**config.mk**
```make
export PLATFORM = ihp-sg13g2
export DESIGN_NAME = muxn_rr
export DESIGN_NICKNAME = d
export VERILOG_FILES = /design/src/rtl/muxn_pkg.sv /design/src/rtl/rr_arbiter.sv /design/src/rtl/muxn_rr.sv
export SDC_FILE = /design/constraint.sdc
export NUM_CORES = 1
export LEC_CHECK = 0
export BUFFER_PORTS_ARGS = -buffer_cell sg13g2_buf_2
export CORE_AREA = 24 24 87 90
export DETAILED_ROUTE_END_ITERATION = 12
export DIE_AREA = 0 0 111 114
export MAX_ROUTING_LAYER = Metal4
export PLACE_DENSITY_LB_ADDON = 0.12
export SLEW_MARGIN = 20
export SYNTH_ARGS = -nofsm -noshare
export SYNTH_HDL_FRONTEND = slang
export SYNTH_SLANG_ARGS = --single-unit
```
**constraint.sdc**
```tcl
create_clock -name clk -period 0.89 [get_ports clk]
set_clock_uncertainty 0.1 [all_clocks]
set_input_delay 0.267 -clock clk [delete_from_list [all_inputs] [get_ports clk]]
set_output_delay 0.267 -clock clk [all_outputs]
set_load 0.005 [all_outputs]
```
**src/rtl/muxn_pkg.sv**
```systemverilog
//------------------------------------------------------------------------------
// Module   : muxn_pkg
// Brief    : Shared defaults and width helpers for the muxn_rr arbitrated mux.
// Revision : 1.0
//------------------------------------------------------------------------------
`default_nettype none

package muxn_pkg;

  localparam int c_W_DEFAULT = 4;
  localparam int c_N_DEFAULT = 2;

  function automatic int clog2(input int v);
    int r;
    r = 0;
    while ((1 << r) < v) r++;
    return r;
  endfunction

  // Channel-index width; a single bit is kept even when clog2 would give 0.
  function automatic int ch_width(input int n);
    return (clog2(n) < 1) ? 1 : clog2(n);
  endfunction

endpackage

`default_nettype wire

```
**src/rtl/rr_arbiter.sv**
```systemverilog
//------------------------------------------------------------------------------
// Module   : rr_arbiter
// Brief    : Round-robin one-hot grant: first requester at or above ptr, wrapping.
// Revision : 1.0
//------------------------------------------------------------------------------
`default_nettype none

module rr_arbiter
  import muxn_pkg::*;
#(
  parameter int N = c_N_DEFAULT
) (
  input  logic [N-1:0]             req,
  input  logic [ch_width(N)-1:0]   ptr,
  output logic [N-1:0]             grant
);

  logic [N-1:0] w_mask;
  logic [N-1:0] w_hi;

  // Requests at or above ptr win; otherwise wrap to the lowest requester.
  assign w_mask = {N{1'b1}} << ptr;
  assign w_hi   = req & w_mask;
  assign grant  = (|w_hi) ? (w_hi & (~w_hi + N'(1))) : (req & (~req + N'(1)));

endmodule

`default_nettype wire

```
**src/rtl/muxn_rr.sv**
```systemverilog
//------------------------------------------------------------------------------
// Module   : muxn_rr
// Brief    : N-to-1 round-robin mux with registered valid/ready output stage.
//            Optional packet lock via macro MUXN_RR_LOCK_EN (adds in_last).
// Revision : 1.0
//------------------------------------------------------------------------------
`default_nettype none

module muxn_rr
  import muxn_pkg::*;
#(
  parameter int W = c_W_DEFAULT,
  parameter int N = c_N_DEFAULT
) (
  input  logic                     clk,
  input  logic                     reset,
  input  logic [N*W-1:0]           in_data,
  input  logic [N-1:0]             in_valid,
`ifdef MUXN_RR_LOCK_EN
  input  logic [N-1:0]             in_last,
`endif
  output logic [N-1:0]             in_ready,
  output logic [W-1:0]             out_data,
  output logic [ch_width(N)-1:0]   out_ch,
  output logic                     out_valid,
  input  logic                     out_ready
);

  localparam int c_CW = ch_width(N);

  logic [c_CW-1:0] r_ptr;
  logic [c_CW-1:0] w_gidx;
  logic [c_CW-1:0] w_ptr_next;
  logic [N-1:0]    w_req;
  logic [N-1:0]    w_grant;
  logic [W-1:0]    w_gdata;
  logic            w_load;
  logic            w_any;

`ifdef MUXN_RR_LOCK_EN
  logic            r_locked;
  logic [c_CW-1:0] r_lock_ch;
  logic            w_last;

  // While a packet is open only the locked channel may be granted.
  assign w_req  = r_locked ? (in_valid & (N'(1) << r_lock_ch)) : in_valid;
  assign w_last = |(in_last & w_grant);
`else
  assign w_req  = in_valid;
`endif

  rr_arbiter #(.N(N)) u_arb (
    .req   (w_req),
    .ptr   (r_ptr),
    .grant (w_grant)
  );

  assign w_load   = !out_valid || out_ready;
  assign w_any    = |w_grant;
  assign in_ready = w_load ? w_grant : '0;

  always_comb begin
    w_gidx  = '0;
    w_gdata = '0;
    for (int i = 0; i < N; i++) begin
      if (w_grant[i]) begin
        w_gidx  = c_CW'(i);
        w_gdata = in_data[i*W +: W];
      end
    end
  end

  assign w_ptr_next = (w_gidx == c_CW'(N-1)) ? '0 : w_gidx + c_CW'(1);

  always_ff @(posedge clk or posedge reset) begin
    if (reset) begin
      out_valid <= 1'b0;
      out_data  <= '0;
      out_ch    <= '0;
      r_ptr     <= '0;
`ifdef MUXN_RR_LOCK_EN
      r_locked  <= 1'b0;
      r_lock_ch <= '0;
`endif
    end else if (w_load) begin
      out_valid <= w_any;
      if (w_any) begin
        out_data <= w_gdata;
        out_ch   <= w_gidx;
`ifdef MUXN_RR_LOCK_EN
        r_locked  <= !w_last;
        r_lock_ch <= w_gidx;
        if (w_last) r_ptr <= w_ptr_next;
`else
        r_ptr <= w_ptr_next;
`endif
      end
    end
  end

endmodule

`default_nettype wire

```
==> flow_metrics.py <==
metrics = {
    "placement": {
        "place_congestion": 0.6208,
        "place_inst": 72,
        "pre_cts_ws_ps": -102.7,
        "dp.final_hpwl_mm": 1.645,
        "placedInstanceArea_um2": 927.2,
        "portBuffers": 20,
    },
    "setup_path": {
        "worst_ep_required_time_ps": 520,
        "arrival_ps": 640,
        "worstSetupStartpointType": "flop",
        "r2r-start": "out_valid",
        "cp_max_fo": 3,
        "r2r_slack_ps": -10,
        "r2r_cells": 6,
        "crit_start": "r_ptr",
        "endpoint_kind": "output pin",
        "worst_r2r_endpoint": "out_ch",
        "critPathKind": "reg2out",
    },
    "clock_network": {
        "numCtsBuffers": 3,
        "clk_latency_ps": 160,
        "cts_hold_buf": 0,
        "path_clk_slew_ps": 50,
        "cts_root_buf": "buf_2",
        "cts_buffer_depth": 2,
        "htree_levels": 1,
        "tritoncts": "done",
        "cts_sinks": 7,
    },
    "sta": {
        "fmax_mhz": 996.8,
        "finalMaxSlewViolations": 0,
        "min_period_over_period_pct": 112.7,
        "drv_fanout": 0,
        "grt_setup_unrepaired": "true",
        "relSlewSlack_pct": 92.07,
        "holdWs_ps": 188.9,
        "tightest_slew_ps": 198.9,
        "period_needed_ps": 1003,
        "setup_slack_ps": -113.2,
        "hold_viol": 0,
        "setup_violations": 3,
    },
    "die": {
        "initial_core_util_pct": 18.23,
        "io_pins": 21,
        "die_w_um": 111,
        "die-height_um": 114,
        "tap-cell-count": 0,
        "die_area_um2": 12650,
        "core_area_um2": 3803,
        "rows": 16,
    },
    "outcome": {
        "status": "finished, violations left",
        "violations": "negative setup slack",
    },
    "min_path": {
        "hold_start": "out_data[2]",
        "hold_depth": 2,
        "hold_class": "reg2reg",
        "hold_path_end": "out_data[2]",
    },
    "route": {
        "first_pass_iters": 2,
        "wl_metal3_mm": 1.106,
        "routed_wl_mm": 2.131,
        "wl_metal4_um": 2,
        "vias": 442,
        "drt_iter0_drc": 43,
        "final_antenna_net_count": 0,
        "routedWlPerCell_um": 26.31,
        "drc": 0,
        "avgViaCountPerCell": 5.457,
        "wl_metal2_mm": 1.021,
    },
    "yosys": {
        "ys_seq_area_share_pct": 49.49,
        "mappedNetlistArea_um2": 693.1,
        "postSynthAreaPerCell_um2": 16.12,
        "synth_common_cells": "a21oi_1 (9), and2_1 (8), dfrbpq_1 (7), a22oi_1 (4), nand2b_1 (3)",
        "synthCells": 43,
        "synth_area_leaders": "dfrbpq_1 (49%), a21oi_1 (12%), and2_1 (10%), a22oi_1 (6.3%), buf_4 (4.2%)",
        "synth-seq-cells": 7,
        "ys.flop_type": "dfrbpq_1",
        "yosysMostFrequentCell": "a21oi_1",
        "ys_types": 14,
        "synth_area_leader_cell": "dfrbpq_1",
        "yosysWarnings": 1,
        "synthDominantCellAreaShare_pct": 49.49,
        "synth_nets": 56,
    },
    "layout": {
        "drive_above_1_share_pct": 39.51,
        "fin_cells": 81,
        "antenna_cells": 0,
        "area_growth_pct": 54.97,
        "fin_area_um2": 1074,
        "final_nets": 95,
    },
    "run": {
        "cap_violations": 0,
    },
    "global_routing": {
        "grt_util_all_layers_pct": 3.481,
        "grt_max_degree": 9,
        "grt_pass1_vias": 485,
        "grt_overflow": 0,
        "antenna_found_initial": 0,
        "grt_pass1_wl_mm": 3.211,
    },
    "power": {
        "vdd_ir_drop_max_uv": 4790,
        "power.density_nw_per_um2": 766.6,
        "power_leakage_nw": 173.4,
    },
}
## where the power goes
| group | internal (W) | switching [W] |
|---|---|---|
| registers | 0.000475 | 0.0000174 |
| logic | 0.000103 | 0.0000798 |
| clock network | 0.0000700 | 0.0000773 |
| total | 0.000649 | 0.000174 |
## cell type report
| type | count | area, um2 |
|---|---|---|
| sequential | 7 | 346.6 |
| multi-input combinational | 33 | 337.5 |
| fill | 284 | 2729 |
| clock inverter | 1 | 5.443 |
| timing repair buffer | 36 | 352.0 |
| inverter | 1 | 5.443 |
| clock buffer | 3 | 27.22 |
## critical path, cell delays in order, from the launching register on
cell and delay, ps:
dfrbpq_2 200, nand2b_1 80, and3_1 120, buf_2 80
## sequential cells by signal, indices dropped and copies added (netlist names)
name and cells:
out_ch 1, r_ptr 1, out_data 4, out_valid 1
## layer usage
layer / track usage, % / vias up / share of wire [%]
Metal5: - / - / 0
Metal1: - / 231 / -
Metal2: 5.553 / 209 / 48
Metal4: 0 / 0 / 0.094
Metal3: 4.518 / 2 / 52
## cells in the final DEF (no fill, tap or decap)
cell / netlist / routed
dfrbpq_1: 7 / 5
buf_8: 0 / 1
a21oi_1: 9 / 5
and2_1: 8 / 8
nand3_1: 1 / 1
and2_2: 1 / 1
dfrbpq_2: 0 / 2
buf_16: 0 / 1
inv_1: 1 / 2
or2_1: 1 / 1
a21o_1: 1 / 1
nand2_1: 2 / 2
a22oi_1: 4 / 4
buf_1: 0 / 14
a21oi_2: 0 / 4
nand2b_1: 3 / 3
buf_2: 0 / 23
nor2b_1: 1 / 1
and3_1: 2 / 2
## worst max-delay path by stage
| stage | end | slack, ps | cells after the start |
|---|---|---|---|
| finish | in_ready[1] | -110 | 3 |
| floorplan | in_ready[0] | -20 | 3 |
| detailed placement | in_ready[1] | -100 | 4 |
| global route | in_ready[1] | -150 | 3 |
| global placement | in_ready[1] | -110 | 4 |
| CTS | in_ready[1] | -120 | 3 |
## logic make-up after synthesis
group / Yosys count / share of synthesized area, %
compound gates: 14 / 19.88
buf+inv: 3 / 4.975
flops: 7 / 49.49
simple gates: 19 / 25.66
## what timing repair did
item	in CTS	in global routing
resized for setup	4	7
endpoints found under the setup margin	2	9
setup buffers	6	1
pin swaps	2	1
## stage by stage
stage / TNS, ps / utilization [%] / power, W
CTS: -223.9 / 27.72 / 0.0008193
floorplan: -17.25 / - / 0.0005643
finish: -213.0 / 28.24 / 0.0008235
detailed placement: -634.6 / 24.38 / 0.0006535
global placement: -642.1 / 24.38 / 0.0006563
global route: -319.0 / 28.24 / 0.0008700
(Power assumes the default switching activity.)
